File: src/rtl/mat_weight_loader.sv
// Loads a WIDTH x WIDTH weight tile from data memory into the matrix unit, one row per cycle.
// Rows travel as packed IEEE-754 single-precision bit patterns; all-zero bits encode 0.0.
module mat_weight_loader #(
  parameter int WIDTH              = 16,
  parameter int DATA_MEM_ADDR_SIZE = 32,
  parameter int MEM_LATENCY        = 0,
  parameter int WIDTH_ADDR_SIZE    = $clog2(WIDTH)
) (
  input  logic                             clock,
  input  logic                             reset,
  input  logic                             start,
  input  logic [DATA_MEM_ADDR_SIZE-1:0]    base_addr,
  input  logic [WIDTH_ADDR_SIZE:0]         num_rows,
  input  logic                             reverse,
  output logic                             busy,
  output logic                             done,
  output logic [DATA_MEM_ADDR_SIZE-1:0]    data_mem_read_addr,
  input  logic [WIDTH-1:0][31:0]           data_mem_data_out,
  output logic                             unit_set_weight,
  output logic [WIDTH_ADDR_SIZE-1:0]       unit_set_weight_row,
  output logic [WIDTH-1:0][31:0]           unit_data_in
);

  typedef enum logic [1:0] {IDLE, ISSUE, DRAIN, DONE} state_t;

  localparam logic [WIDTH_ADDR_SIZE:0]         W_ROWS     = (WIDTH_ADDR_SIZE+1)'(WIDTH);
  localparam logic [WIDTH_ADDR_SIZE-1:0]       LAST_ROW   = WIDTH_ADDR_SIZE'(WIDTH-1);
  localparam logic [WIDTH_ADDR_SIZE-1:0]       IDX_ONE    = WIDTH_ADDR_SIZE'(1);
  localparam logic [DATA_MEM_ADDR_SIZE-1:0]    ADDR_ONE   = DATA_MEM_ADDR_SIZE'(1);
  localparam int                               DRAIN_LAST_I = (MEM_LATENCY > 0) ? MEM_LATENCY-1 : 0;
  localparam logic [1:0]                       DRAIN_LAST = 2'(DRAIN_LAST_I);

  state_t                      state;
  logic [WIDTH_ADDR_SIZE-1:0]  idx;
  logic [WIDTH_ADDR_SIZE:0]    nrows;
  logic                        rev_q;
  logic [1:0]                  drain_cnt;

  always_ff @(posedge clock or posedge reset) begin
    if (reset) begin
      state              <= IDLE;
      idx                <= '0;
      nrows              <= '0;
      rev_q              <= 1'b0;
      drain_cnt          <= '0;
      busy               <= 1'b0;
      done               <= 1'b0;
      data_mem_read_addr <= '0;
    end else begin
      case (state)
        IDLE, DONE: begin
          done               <= 1'b0;
          busy               <= 1'b0;
          data_mem_read_addr <= '0;
          state              <= IDLE;
          if (start) begin
            state              <= ISSUE;
            busy               <= 1'b1;
            idx                <= '0;
            rev_q              <= reverse;
            nrows              <= (num_rows > W_ROWS) ? W_ROWS : num_rows;
            data_mem_read_addr <= base_addr;
          end
        end
        ISSUE: begin
          idx <= idx + IDX_ONE;
          if (idx == LAST_ROW) begin
            drain_cnt <= '0;
            if (MEM_LATENCY > 0) begin
              state <= DRAIN;
            end else begin
              state              <= DONE;
              busy               <= 1'b0;
              done               <= 1'b1;
              data_mem_read_addr <= '0;
            end
          end else begin
            data_mem_read_addr <= data_mem_read_addr + ADDR_ONE;
          end
        end
        DRAIN: begin
          // Address holds at the last row while in-flight reads return.
          if (drain_cnt == DRAIN_LAST) begin
            state              <= DONE;
            busy               <= 1'b0;
            done               <= 1'b1;
            data_mem_read_addr <= '0;
          end else begin
            drain_cnt <= drain_cnt + 2'd1;
          end
        end
        default: state <= IDLE;
      endcase
    end
  end

  logic                        issuing;
  logic [WIDTH_ADDR_SIZE-1:0]  issue_row;
  logic                        issue_zero;
  logic                        wr_valid;
  logic [WIDTH_ADDR_SIZE-1:0]  wr_row;
  logic                        wr_zero;

  assign issuing    = (state == ISSUE);
  assign issue_row  = rev_q ? (LAST_ROW - idx) : idx;
  assign issue_zero = ({1'b0, idx} >= nrows);

  generate
    if (MEM_LATENCY == 0) begin : g_no_pipe
      assign wr_valid = issuing;
      assign wr_row   = issue_row;
      assign wr_zero  = issue_zero;
    end else begin : g_pipe
      logic [MEM_LATENCY-1:0]                      pv;
      logic [MEM_LATENCY-1:0]                      pz;
      logic [MEM_LATENCY-1:0][WIDTH_ADDR_SIZE-1:0] pr;

      always_ff @(posedge clock or posedge reset) begin
        if (reset) begin
          pv <= '0;
          pz <= '0;
          pr <= '0;
        end else begin
          pv[0] <= issuing;
          pz[0] <= issue_zero;
          pr[0] <= issue_row;
          for (int unsigned s = 1; s < MEM_LATENCY; s++) begin
            pv[s] <= pv[s-1];
            pz[s] <= pz[s-1];
            pr[s] <= pr[s-1];
          end
        end
      end

      assign wr_valid = pv[MEM_LATENCY-1];
      assign wr_row   = pr[MEM_LATENCY-1];
      assign wr_zero  = pz[MEM_LATENCY-1];
    end
  endgenerate

  // Memory data passes straight through to the unit in the cycle its tag emerges.
  always_comb begin
    unit_set_weight     = wr_valid;
    unit_set_weight_row = '0;
    unit_data_in        = '0;
    if (wr_valid) begin
      unit_set_weight_row = wr_row;
      if (!wr_zero) unit_data_in = data_mem_data_out;
    end
  end

endmodule

File: config.mk
export PLATFORM = ihp-sg13g2
export DESIGN_NAME = mat_weight_loader
export DESIGN_NICKNAME = d
export VERILOG_FILES = /design/src/rtl/mat_weight_loader.sv
export SDC_FILE = /design/constraint.sdc
export NUM_CORES = 1
export LEC_CHECK = 0
export BUFFER_PORTS_ARGS = -buffer_cell sg13g2_buf_2
export CORE_AREA = 30 30 348 351
export DETAILED_ROUTE_END_ITERATION = 12
export DIE_AREA = 0 0 378 381
export PLACE_DENSITY = 0.44
export RECOVER_POWER = 50
export REMOVE_ABC_BUFFERS = 1
export SETUP_SLACK_MARGIN = 0.15
export SLEW_MARGIN = 20
export SYNTH_ARGS = -nofsm -noshare
export SYNTH_HDL_FRONTEND = slang
export SYNTH_SLANG_ARGS = --single-unit
File: constraint.sdc
create_clock -name clock -period 1.1 [get_ports clock]
set_input_delay 0.055 -clock clock [delete_from_list [all_inputs] [get_ports clock]]
set_output_delay 0.055 -clock clock [all_outputs]
set_load 0.05 [all_outputs]
==> impl_results.md, run 1 <==
- Status: complete, but fails checks
- Failing checks: setup timing
- Unrepaired setup endpoints after global routing: true
- Endpoints failing hold: 0
- Hold Crit Class: input pin to flop
- GRT Total Usage: 15.81%
- CTS buffer count: 9
- Reg-to-Reg End: data_mem_read_addr[16]
- Wire length on Metal3: 72,900 um
- Initial DRC count: 1,650
- GRT overflow: 0
- Worst-Skew Late Latency: roughly 0.16 ns
- Clock root buffer: buf_16
- Post-route setup slack: -0.5226 ns
- WL/cell: between 80 and 90 um
- Pleak: 4709 nW
- Antenna viol nets, final: 0
- Max Cap Viol: 0
- N_taps: 0
- R2r startpoint: data_mem_read_addr[3]
- Vias in the first global route: between 10,000 and 15,000
- Fmax: 616.3 MHz
- CP Capture Type: primary output
- CP startpoint: idx[0]
- Synth area leader: and2_1
- Clk buf depth: 2
- WP data arrival: 1.57 ns
- Register bit count reported by yosys: 47
- Syn Area/Cell: 11.48 sq um
- Initial antenna violation count: 28
- Final count of pins violating max slew: 0
- I/O Pins: around 1,100
- Max-fanout violation count: 0
- Power per Cell Area: 2385 nW/um^2
- # hold bufs at CTS: 0
- Worst Skew: 0.004017 ns
- Total clock sinks: 47
- Pin count of the biggest net entering global routing: 9
- Most common cell type on the critical path: buf_16
- Nets: roughly 2,800
- First-pass GRT wire length: 212,100 um
- Via-to-Cell Ratio: between 6 and 7
- Htree depth: 3
- Placer Congestion: 0.8537
- Cells along the critical path: nand2b_1 > o21ai_1 > a22oi_1 > o21ai_1 > buf_8 > buf_16 > buf_16 > buf_16 > buf_16 > and2_1 > buf_8
- Residual DRC: 0
- Fillers: roughly 6,500
- Synth Cell Area: about 11,000 sq um
- Register-to-register setup slack: -0.24 ns
- Via count: 13,730
- CP required: 1.04 ns
- Core ar.: 100,900 sq um
- Rel. slew slack: approximately nine tenths
- Syn-to-layout area delta: 225.9%
- Die extent in x: 378 um
- Port-buffer cells: roughly 1,100
- Die area: between 100,000 and 150,000 sq um
- Min Tclk post-route: 1.623 ns
- Metal4 Wirelength: approximately 24,000 um
- Top layer in use: Metal5
- Synth cell types: 35
- Tcrit/Tclk final: 147.5%
- Setup violators final: 548
- Worst Setup EP: unit_data_in[169]
- Core Util, Final: roughly a third
- Worst reg-to-reg path cell count: 7
- Worst-path fanout max: 8
- Final HPWL DP: ~170,000 um
- Share of cells above drive strength 1: ~70%
- Routed WL: 184,400 um
- Sequential-to-total area share from yosys stat: a little over a fifth
- CTS tree: built
- Post-synth top area share: 43.75%
- Setup TNS: -227.70 ns
- Die height: between 300 and 400 um
- Clock slew at reported path FFs: ~0.02 ns
- Area contributors post-synth: and2_1, dfrbpq_1, buf_2
- Wl on Metal2: approximately 85,000 um
- Max incr delay on CP: ~0.19 ns
- Detailed Routing Iterations Pass 1: 5
- Worst Tran Pin Value: 0.2500 ns
- Worst setup SP type: flop
- Starting Density: roughly a tenth
- Crit-path slowest cell: o21ai_1
- VDD IR max: about 48 mV
- Core Rows: 84
- Top_reg_cell synth: dfrbpq_1
- Critical path type: flop to primary output
- Synth warn: 1
- Synth Instances: ~930
## synth_stat cells, types with 2 or more instances
| cell | instances |
|---|---|
| buf_1 | 14 |
| or3_1 | 5 |
| a21oi_1 | 16 |
| buf_4 | 8 |
| xor2_1 | 2 |
| buf_8 | 10 |
| a221oi_1 | 7 |
| a22oi_1 | 13 |
| inv_1 | 27 |
| and2_1 | 514 |
| mux2_1 | 7 |
| nor2b_1 | 7 |
| nand3_1 | 33 |
| xnor2_1 | 5 |
| nand2_1 | 37 |
| buf_2 | 61 |
| nand3b_1 | 4 |
| a21o_1 | 5 |
| dfrbpq_1 | 47 |
| nand2b_1 | 10 |
| o21ai_1 | 32 |
| nor2_1 | 15 |
| nor3_1 | 6 |
| nor4_1 | 5 |
| nor4_2 | 3 |
| and3_1 | 2 |
| or4_1 | 4 |
| and4_1 | 4 |
| nand4_1 | 19 |
## worst max-delay path, delay by kind of cell (launching register included)
kind	cells	cell delay [ns]
AO/OA/AOI/OAI	3	0.38
buffers and inverters	6	0.61
AND/OR/NAND/NOR	2	0.23
flip-flops	1	0.17
## final cells by class
| class | instances | area (sq um) | share of cell area, % |
|---|---|---|---|
| antenna | 8 | 43.55 | 0.1254 |
| clock buffer | 9 | 408.2 | 1.175 |
| clock inverter | 1 | 5.443 | 0.01567 |
| inverter | 28 | 154.2 | 0.4440 |
| timing repair buffer | 1369 | 24210 | 69.68 |
| sequential | 47 | 2308 | 6.644 |
| multi-input combinational | 759 | 7611 | 21.91 |
## cells in the final DEF (no fill, tap or decap), types with 6 or more instances in the layout
cell and n:
mux2_1 7, nand2b_1 9, a21oi_1 10, nor2b_1 7, buf_16 125, nor3_1 6
nand3_1 33, nor2_1 11, a22oi_1 13, a221oi_1 7, buf_8 521, buf_4 32
dfrbpq_1 44, buf_1 88, inv_1 28, nand4_1 19, and2_1 308, a21oi_2 6
o21ai_1 32, antennanp 8, and2_2 206, nand2_1 33, buf_2 612
## sequential cells by signal, summed over array words and instances, names as in the netlist
| signal | flops |
|---|---|
| busy | 1 |
| idx | 4 |
| done | 1 |
| rev_q | 1 |
| data_mem_read_addr | 32 |
| nrows | 5 |
| state | 1 |
| drain_cnt | 2 |
## per-stage QoR
stage	cells	instance area, sq um	worst slack [ns]	hold WS [ns]	power (mW)
2_1_floorplan	834	9605	-10.27	0.1485	9.769
3_3_place_gp	2172	23900	-0.4929	0.2303	54.62
3_5_place_dp	2172	23900	-0.4544	0.2363	54.49
4_1_cts	2186	28730	-0.5259	0.05071	66.73
5_1_grt	2220	34730	-0.6600	0.05971	84.40
6_report	2221	34740	-0.5226	0.06304	82.85
## what timing repair did
action                                  in CTS  in global routing
pin swaps                                  117                190
resized for setup                          651                769
setup buffers                                4                 27
endpoints found under the setup margin     557                559
## kinds of logic after synthesis
family / synth area share (%)
AOI/OAI and AO/OA: 6.959
DFF: 21.60
buffers and inverters: 11.32
muxes: 1.192
xor gates and xnor gates: 0.9534
and+or+nand+nor: 57.97
## worst min path at each step
stage                        startpoint                endpoint  slack [ns]  cells past startpoint
after detailed placement  base_addr[13]  data_mem_read_addr[13]        0.24                      3
final                     base_addr[13]  data_mem_read_addr[13]        0.06                      3
after floorplan           base_addr[13]  data_mem_read_addr[13]        0.15                      2
after CTS                 base_addr[13]  data_mem_read_addr[13]        0.05                      3
after global placement    base_addr[13]  data_mem_read_addr[13]        0.23                      3
after global routing      base_addr[13]  data_mem_read_addr[13]        0.06                      3
## where the power goes
group / internal (mW) / switching (mW)
registers: 3.32 / 0.285
clock network: 1.19 / 0.559
logic: 38.7 / 38.8
total: 43.2 / 39.6
## routing by layer
layer,up-vias,global-route usage [%]
Metal1,5559,-
Metal2,7055,35.79
Metal3,1057,22.25
Metal4,62,6.113
Metal5,-,1.018
(Power assumes the default switching activity.)
==> run 2, diff against run 1 <==
--- a/config.mk
+++ b/config.mk
@@ -6,13 +6,13 @@
 export NUM_CORES = 1
 export LEC_CHECK = 0
 export BUFFER_PORTS_ARGS = -buffer_cell sg13g2_buf_2
-export CORE_AREA = 30 30 348 351
+export CORE_AREA = 30 30 352 355
 export DETAILED_ROUTE_END_ITERATION = 12
-export DIE_AREA = 0 0 378 381
-export PLACE_DENSITY = 0.44
+export DIE_AREA = 0 0 382 385
 export RECOVER_POWER = 50
 export REMOVE_ABC_BUFFERS = 1
 export SETUP_SLACK_MARGIN = 0.15
+export SKIP_CTS_REPAIR_TIMING = 1
 export SLEW_MARGIN = 20
 export SYNTH_ARGS = -nofsm -noshare
 export SYNTH_HDL_FRONTEND = slang
==> constraint.sdc (replaced) <==
create_clock -name clock -period 1.7 [get_ports clock]
set_input_delay 0.085 -clock clock [delete_from_list [all_inputs] [get_ports clock]]
set_output_delay 0.085 -clock clock [all_outputs]
set_load 0.05 [all_outputs]
==> run 2 against run 1 <==
Compared with the run above:
- the run now ends clean
- routed wire length up 4.6%
- non-clock buffer count down 105
- utilization down 6.4 points
- sequential share of layout area up 1.3 points
- sequential cell count unchanged
- setup slack better by 0.61 ns
- cell count down 3.6%
- first-iteration DRC count down 13%
- die area up 2.1%
- via count down 6.0%
- critical endpoint is now unit_data_in[213]
- largest cell class unchanged
- largest power group unchanged
- highest routed layer unchanged
==> impl_results.md, run 2 (synthesis gave the netlist of run 1 again) <==
- Fmax: 620.8 MHz
- Power per Cell Area: 1437 nW/um^2 (-40%)
- Final count of pins violating max slew: 0 (unchanged)
- Routed WL: 192,900 um (+4.6%)
- Antenna viol nets, final: 0 (unchanged)
- CTS tree: built
- Core ar.: 103,300 sq um (+2.4%)
- Placed inst area: 21,530 sq um (-9.9%)
- Worst Tran Pin Value: 0.3604 ns (+0.1104 ns)
- Min Tclk post-route: 1.611 ns
- Most common cell after layout, fill and taps aside: buf_2
- Max Cap Viol: 0 (unchanged)
- Unrepaired setup endpoints after global routing: true
- Worst-Skew Late Latency: 0.16 ns (about the same)
- Tcrit/Tclk final: between 90% and 100%
- Port-buffer cells: 1,103 (unchanged)
- Status: completed
- Residual DRC: 0 (unchanged)
- Endpoints failing hold: 0 (unchanged)
- Via-to-Cell Ratio: 6.030 (-2.5%)
- Die area: 147,100 sq um (+2.1%)
- Max-fanout violation count: 0 (unchanged)
- Clock root buffer: buf_16
- CP Capture Type: primary output
- Htree depth: 3 (unchanged)
- Max reg flops: 32 (unchanged)
- Initial antenna violation count: 105 (+280%)
- Total Power: 41.60 mW (-50%)
- Rel. slew slack: 85.63% (-4.4 points)
- Nets: 2,662 (-3.8%)
- Fillers: 7,119 (+10%)
- GRT Total Usage: 16.23% (+0.41 points)
- VDD IR max: 25.12 mV (-47%)
- Worst-path fanout max: 8 (unchanged)
- Syn-to-layout area delta: 171.7%
- WL/cell: 90.11 um (+8.5%)
- Clk buf depth: 2 (unchanged)
- Core Rows: 85 (+1.2%)
- First-pass GRT wire length: 218,200 um (+2.9%)
- Starting Density: 10.31% (-0.25 points)
- Vias in the first global route: 12,110 (-8.3%)
- Pin count of the biggest net entering global routing: 9 (unchanged)
- Placer Congestion: 0.7529 (-12%)
- CP required: 1.62 ns (+0.58 ns)
- N_taps: 0 (unchanged)
- Share of cells above drive strength 1: 61.39% (-7.5 points)
- Critical path type: flop to primary output
- Die extent in x: 382 um (+1.1%)
- Via count: 12,910 (-6.0%)
- CTS buffer count: 9 (unchanged)
- Clock slew at reported path FFs: 0.02 ns (about the same)
- Post-Layout Cell Count: 2,141 (-3.6%)
- Hold Crit Class: input pin to flop
- Pleak: 5025 nW (+6.7%)
- Detailed Routing Iterations Pass 1: 4 (-1)
- I/O Pins: 1,104 (unchanged)
- Setup TNS: 0 ns (+227.70 ns)
- Total clock sinks: 47 (unchanged)
- Setup violators final: 0 (-100%)
- Largest Register: data_mem_read_addr
- Cell area after layout: 28,950 sq um (-17%)
- Wire length on Metal3: 82,290 um (+13%)
- Worst setup SP type: flop
- Final HPWL DP: 183,500 um (+7.1%)
- Hold_ws: 0.08730 ns (+0.02426 ns)
- Regs by FF count: data_mem_read_addr: 32 flops, nrows: 5 flops, idx: 4 flops
- Metal4 Wirelength: 12,040 um (-50%)
- Initial DRC count: 1,441 (-13%)
- Most frequent cells in the layout: buf_2, and2_1, buf_8
- Dpl cells: 2,086 (-4.0%)
- WP data arrival: 1.53 ns (-0.04 ns)
- Wl on Metal2: 95,860 um (+13%)
- Die height: 385 um (+1.0%)
- GRT overflow: 0 (unchanged)
- Worst Skew: 0.002198 ns (-0.001819 ns)
-- run 2: changes by cell type in the layout (fill, tap and decap cells not counted), moves of 6 or more --
cell	before	now
a21oi_1	10	16
a21oi_2	6	0
and2_1	308	402
and2_2	206	112
antennanp	8	33
buf_1	88	98
buf_16	125	55
buf_2	612	689
buf_4	32	72
buf_8	521	359
-- run 2: worst max-delay path, cell delays in order (launching register included) --
cell and delay [ns]:
dfrbpq_1 0.17, nand2b_1 0.10, o21ai_1 0.11, a22oi_1 0.08, o21ai_1 0.15, buf_8 0.17, buf_8 0.11, buf_8 0.08
buf_2 0.11, and2_1 0.12, buf_4 0.14
-- run 2: per-layer routing --
layer | track usage (%) | vias up | share of wire (%)
Metal1 | - | 5346 | -
Metal2 | 38.07 | 6620 | 50
Metal3 | 25.01 | 806 | 43
Metal4 | 2.399 | 138 | 6.2
Metal5 | 0.9017 | - | 1.4
-- run 2: worst paths after layout --
kind | startpoint | end | slack, ns | cells after the start
max in group asynchronous | reset | data_mem_read_addr[2] | 0.96 | 4
min in group asynchronous | reset | idx[1] | 0.41 | 3
setup reg to reg | data_mem_read_addr[15] | data_mem_read_addr[26] | 0.16 | 6
hold / removal | base_addr[13] | data_mem_read_addr[13] | 0.09 | 3
hold reg to reg | busy | busy | 0.31 | 1
setup / recovery | idx[0] | unit_data_in[213] | 0.09 | 10
-- run 2: final cells by class --
type	instances	area, sq um	area share, %
Antenna cell	33	179.6	0.6204
Clock buffer	9	408.2	1.410
Clock inverter	1	5.443	0.01880
Inverter	28	154.2	0.5326
Multi-Input combinational cell	759	7341	25.35
Sequential cell	47	2304	7.958
Timing Repair Buffer	1264	18560	64.11
-- run 2: through the flow --
step                      util [%]  worst slack, ns
final                        28.02          0.08911
after global routing         28.01         -0.05111
after CTS                    21.23         -0.09877
after detailed placement     20.83          0.09452
after global placement       20.83          0.01534
after floorplan                  -           -9.697
-- run 2: where the power goes --
part / switching (mW) / internal (mW)
clock: 0.336 / 0.770
sequential: 0.345 / 2.16
combinational: 21.3 / 16.6
==> run 3, diff against run 2 <==
--- a/config.mk
+++ b/config.mk
@@ -5,10 +5,11 @@
 export SDC_FILE = /design/constraint.sdc
 export NUM_CORES = 1
 export LEC_CHECK = 0
+export ABC_AREA = 1
 export BUFFER_PORTS_ARGS = -buffer_cell sg13g2_buf_2
-export CORE_AREA = 30 30 352 355
+export CORE_AREA = 30 30 351 354
 export DETAILED_ROUTE_END_ITERATION = 12
-export DIE_AREA = 0 0 382 385
+export DIE_AREA = 0 0 381 384
 export RECOVER_POWER = 50
 export REMOVE_ABC_BUFFERS = 1
 export SETUP_SLACK_MARGIN = 0.15
==> run 3 against run 2 <==
Compared with the run above:
- the run now ends with setup timing unresolved
- routed wire length decreased by 23%
- highest routed layer unchanged
- register-to-register slack got worse by 0.61 ns
- cell count grew 31%
- sequential cell count stayed put
- clock power about the same
==> impl_results.md, run 3 <==
- Power per Cell Area: 1061 nW/um^2 (-26%)
- Tcrit/Tclk final: 126.7% (+32 points)
- Total clock sinks: 47 (unchanged)
- Clk buf depth: 2 (unchanged)
- Failing checks: setup timing
- Via-to-Cell Ratio: 5.654 (-6.2%)
- Die extent in x: 381 um (-0.26%)
- WP data arrival: 2.20 ns (+0.67 ns)
- Largest Register: data_mem_read_addr
- Hold Crit Class: input pin to flop
- Max-fanout violation count: 0 (unchanged)
- Nets: 3,341 (+26%)
- Core Rows: 85 (unchanged)
- Regs by FF count: data_mem_read_addr: 32 flops, nrows: 5 flops, idx: 4 flops
- Metal3 usage: 20.56% (-4.5 points)
- Synth area leader: nor3_1
- Initial antenna violation count: 19 (-82%)
- Syn-to-layout area delta: 150.3%
- Crit-path slowest cell: dfrbpq_1
- Placed inst area: 24,580 sq um (+14%)
- Most common cell after layout, fill and taps aside: buf_2
- Worst-Skew Late Latency: 0.16 ns (about the same)
- CTS tree: built
- Worst Skew: 0.002494 ns (+0.0002962 ns)
- Fmax: 464.4 MHz (-25%)
- Most common cell type on the critical path: nor3_2
- Metal4 Track Usage GR: 1.681% (-0.72 points)
- Top_reg_cell synth: dfrbpq_1
- Pin count of the biggest net entering global routing: 9 (unchanged)
- Starting Density: 12.69% (+2.4 points)
- Cell area after layout: 32,720 sq um (+13%)
- Final HPWL DP: 135,600 um (-26%)
- Min Tclk post-route: 2.154 ns (+0.5426 ns)
- Endpoints failing hold: 0 (unchanged)
- Hold_ws: 0.09817 ns (+0.01086 ns)
- Critical path type: flop to flop
- Most instantiated library cell after synthesis: inv_1
- Pleak: 4697 nW (-6.5%)
- Fillers: 7,142 (+0.32%)
- Setup violators final: 11 (+11)
- Rel. slew slack: 84.07% (-1.6 points)
- Initial DRC count: 1,562 (+8.4%)
- Unrepaired setup endpoints after global routing: true
- Syn Area/Cell: 8.795 sq um (-23%)
- GRT overflow: 0 (unchanged)
- Sequential-to-total area share from yosys stat: 17.62% (-4.0 points)
- Residual DRC: 0 (unchanged)
- Worst setup SP type: flop
- Share of cells above drive strength 1: 53.18% (-8.2 points)
- CTS buffer count: 9 (unchanged)
- Port-buffer cells: 1,103 (unchanged)
- Vias in the first global route: 14,530 (+20%)
- Core ar.: 103,000 sq um (-0.30%)
- Most frequent cells in the layout: buf_2, inv_1, nor3_1
- Cells along the critical path: inv_2 > nor3_2 > nand4_1 > nor3_2 > nand4_1 > nor3_2 > nand4_1 > nor3_2 > nand4_1 > nor3_2 > nand3_1 > nor2_2 > nand2_2 > xnor2_1 > nand2_1 > nand3_1
- Htree depth: 3 (unchanged)
- CP Capture Type: flop
- Post-route setup slack: -0.4535 ns (-0.5426 ns)
- Area contributors post-synth: nor3_1, inv_1, dfrbpq_1
- WL/cell: 53.40 um (-41%)
- Worst-path fanout max: 3 (-5)
- Crit-path leading delay family: simple AND/OR/NAND/NOR gates
- Antenna viol nets, final: 0 (unchanged)
- I/O Pins: 1,104 (unchanged)
- Gr busiest metal: Metal2
- Max incr delay on CP: 0.19 ns (+0.02 ns)
- Register bit count reported by yosys: 47 (unchanged)
- Post-synth top cells: inv_1, nor3_1, buf_1, nand2_1, nand3_1
- Register-to-register setup slack: -0.45 ns (-0.61 ns)
- First-pass GRT wire length: 175,000 um (-20%)
- Max reg flops: 32 (unchanged)
- Synth Instances: 1,486 (+60%)
- Status: complete, but fails checks
- Post-synth top area share: 35.54% (-8.2 points)
- Worst path bufs/invs: 1 (-4)
- Placer Congestion: 0.7640 (+1.5%)
- Worst Tran Pin Value: 0.3993 ns (+0.03895 ns)
- Detailed Routing Iterations Pass 1: 5 (+1)
- Die area: 146,300 sq um (-0.52%)
- Die height: 384 um (-0.26%)
- Max Cap Viol: 0 (unchanged)
- DP Worst Slack: -0.4293 ns (-0.5239 ns)
- GRT Total Usage: 12.18% (-4.0 points)
- Final count of pins violating max slew: 0 (unchanged)
- Via count: 15,830 (+23%)
- Metal2 usage: 26.77% (-11 points)
- Clock root buffer: buf_16
- Synth warn: 1 (unchanged)
- Clock slew at reported path FFs: 0.02 ns (about the same)
- Synth cell types: 21 (-40%)
- N_taps: 0 (unchanged)
- Synth Cell Area: 13,070 sq um (+23%)
- Routed WL: 149,500 um (-23%)
- VDD IR max: 20.60 mV (-18%)
- CP required: 1.74 ns (+0.12 ns)
==> run 3: stage by stage <==
step                       TNS, ns  util, %  total power [mW]  instances
after floorplan           -5357.39        -             7.536       1356
after global placement      -3.008    23.85             25.10       2743
after detailed placement    -3.198    23.86             25.19       2745
after CTS                   -9.960    24.26             26.36       2755
after global routing        -7.085    31.76             35.81       2799
final                       -3.362    31.76             34.72       2799
==> run 3: cell families after synthesis <==
| family | share of synthesized area [%] |
|---|---|
| mux | 0.1388 |
| compound gates | 4.688 |
| buf+inv | 30.96 |
| xor+xnor | 0.1111 |
| flops | 17.62 |
| simple gates | 46.48 |
==> run 3: per-layer routing <==
metal	vias to the layer above	wire, um
Metal5	-	1708
Metal4	50	9337
Metal3	812	68020
Metal2	7815	70390
Metal1	7149	-
==> run 3: cell type report <==
type	count	area, sq um	share of cell area, %
Antenna cell	12	65.32	0.1996
Clock buffer	9	408.2	1.248
Clock inverter	1	5.443	0.01664
Inverter	563	3083	9.422
Multi-Input combinational cell	746	8555	26.15
Sequential cell	47	2310	7.060
Timing Repair Buffer	1421	18290	55.91
==> run 3: power breakdown <==
group / total [mW] / switching [mW] / internal, mW
registers: 2.38 / 0.221 / 2.16
clock network: 1.12 / 0.344 / 0.770
logic: 31.2 / 19.2 / 12.0
total: 34.7 / 19.8 / 14.9
==> run 3: worst min-delay path: cells and delay by family <==
family / cells / cell delay [ns]
compound gates: 1 / 0.04
buf+inv: 1 / 0.06
simple gates: 1 / 0.03
==> run 3: path summary, 6_finish.rpt <==
path,startpoint,endpoint,cells past startpoint
worst max-delay path,data_mem_read_addr[3],data_mem_read_addr[29],16
worst min-delay path,num_rows[1],nrows[1],3
worst max register to register,data_mem_read_addr[3],data_mem_read_addr[29],16
worst min register to register,busy,busy,2
max in group asynchronous,reset,data_mem_read_addr[21],4
min in group asynchronous,reset,data_mem_read_addr[8],2
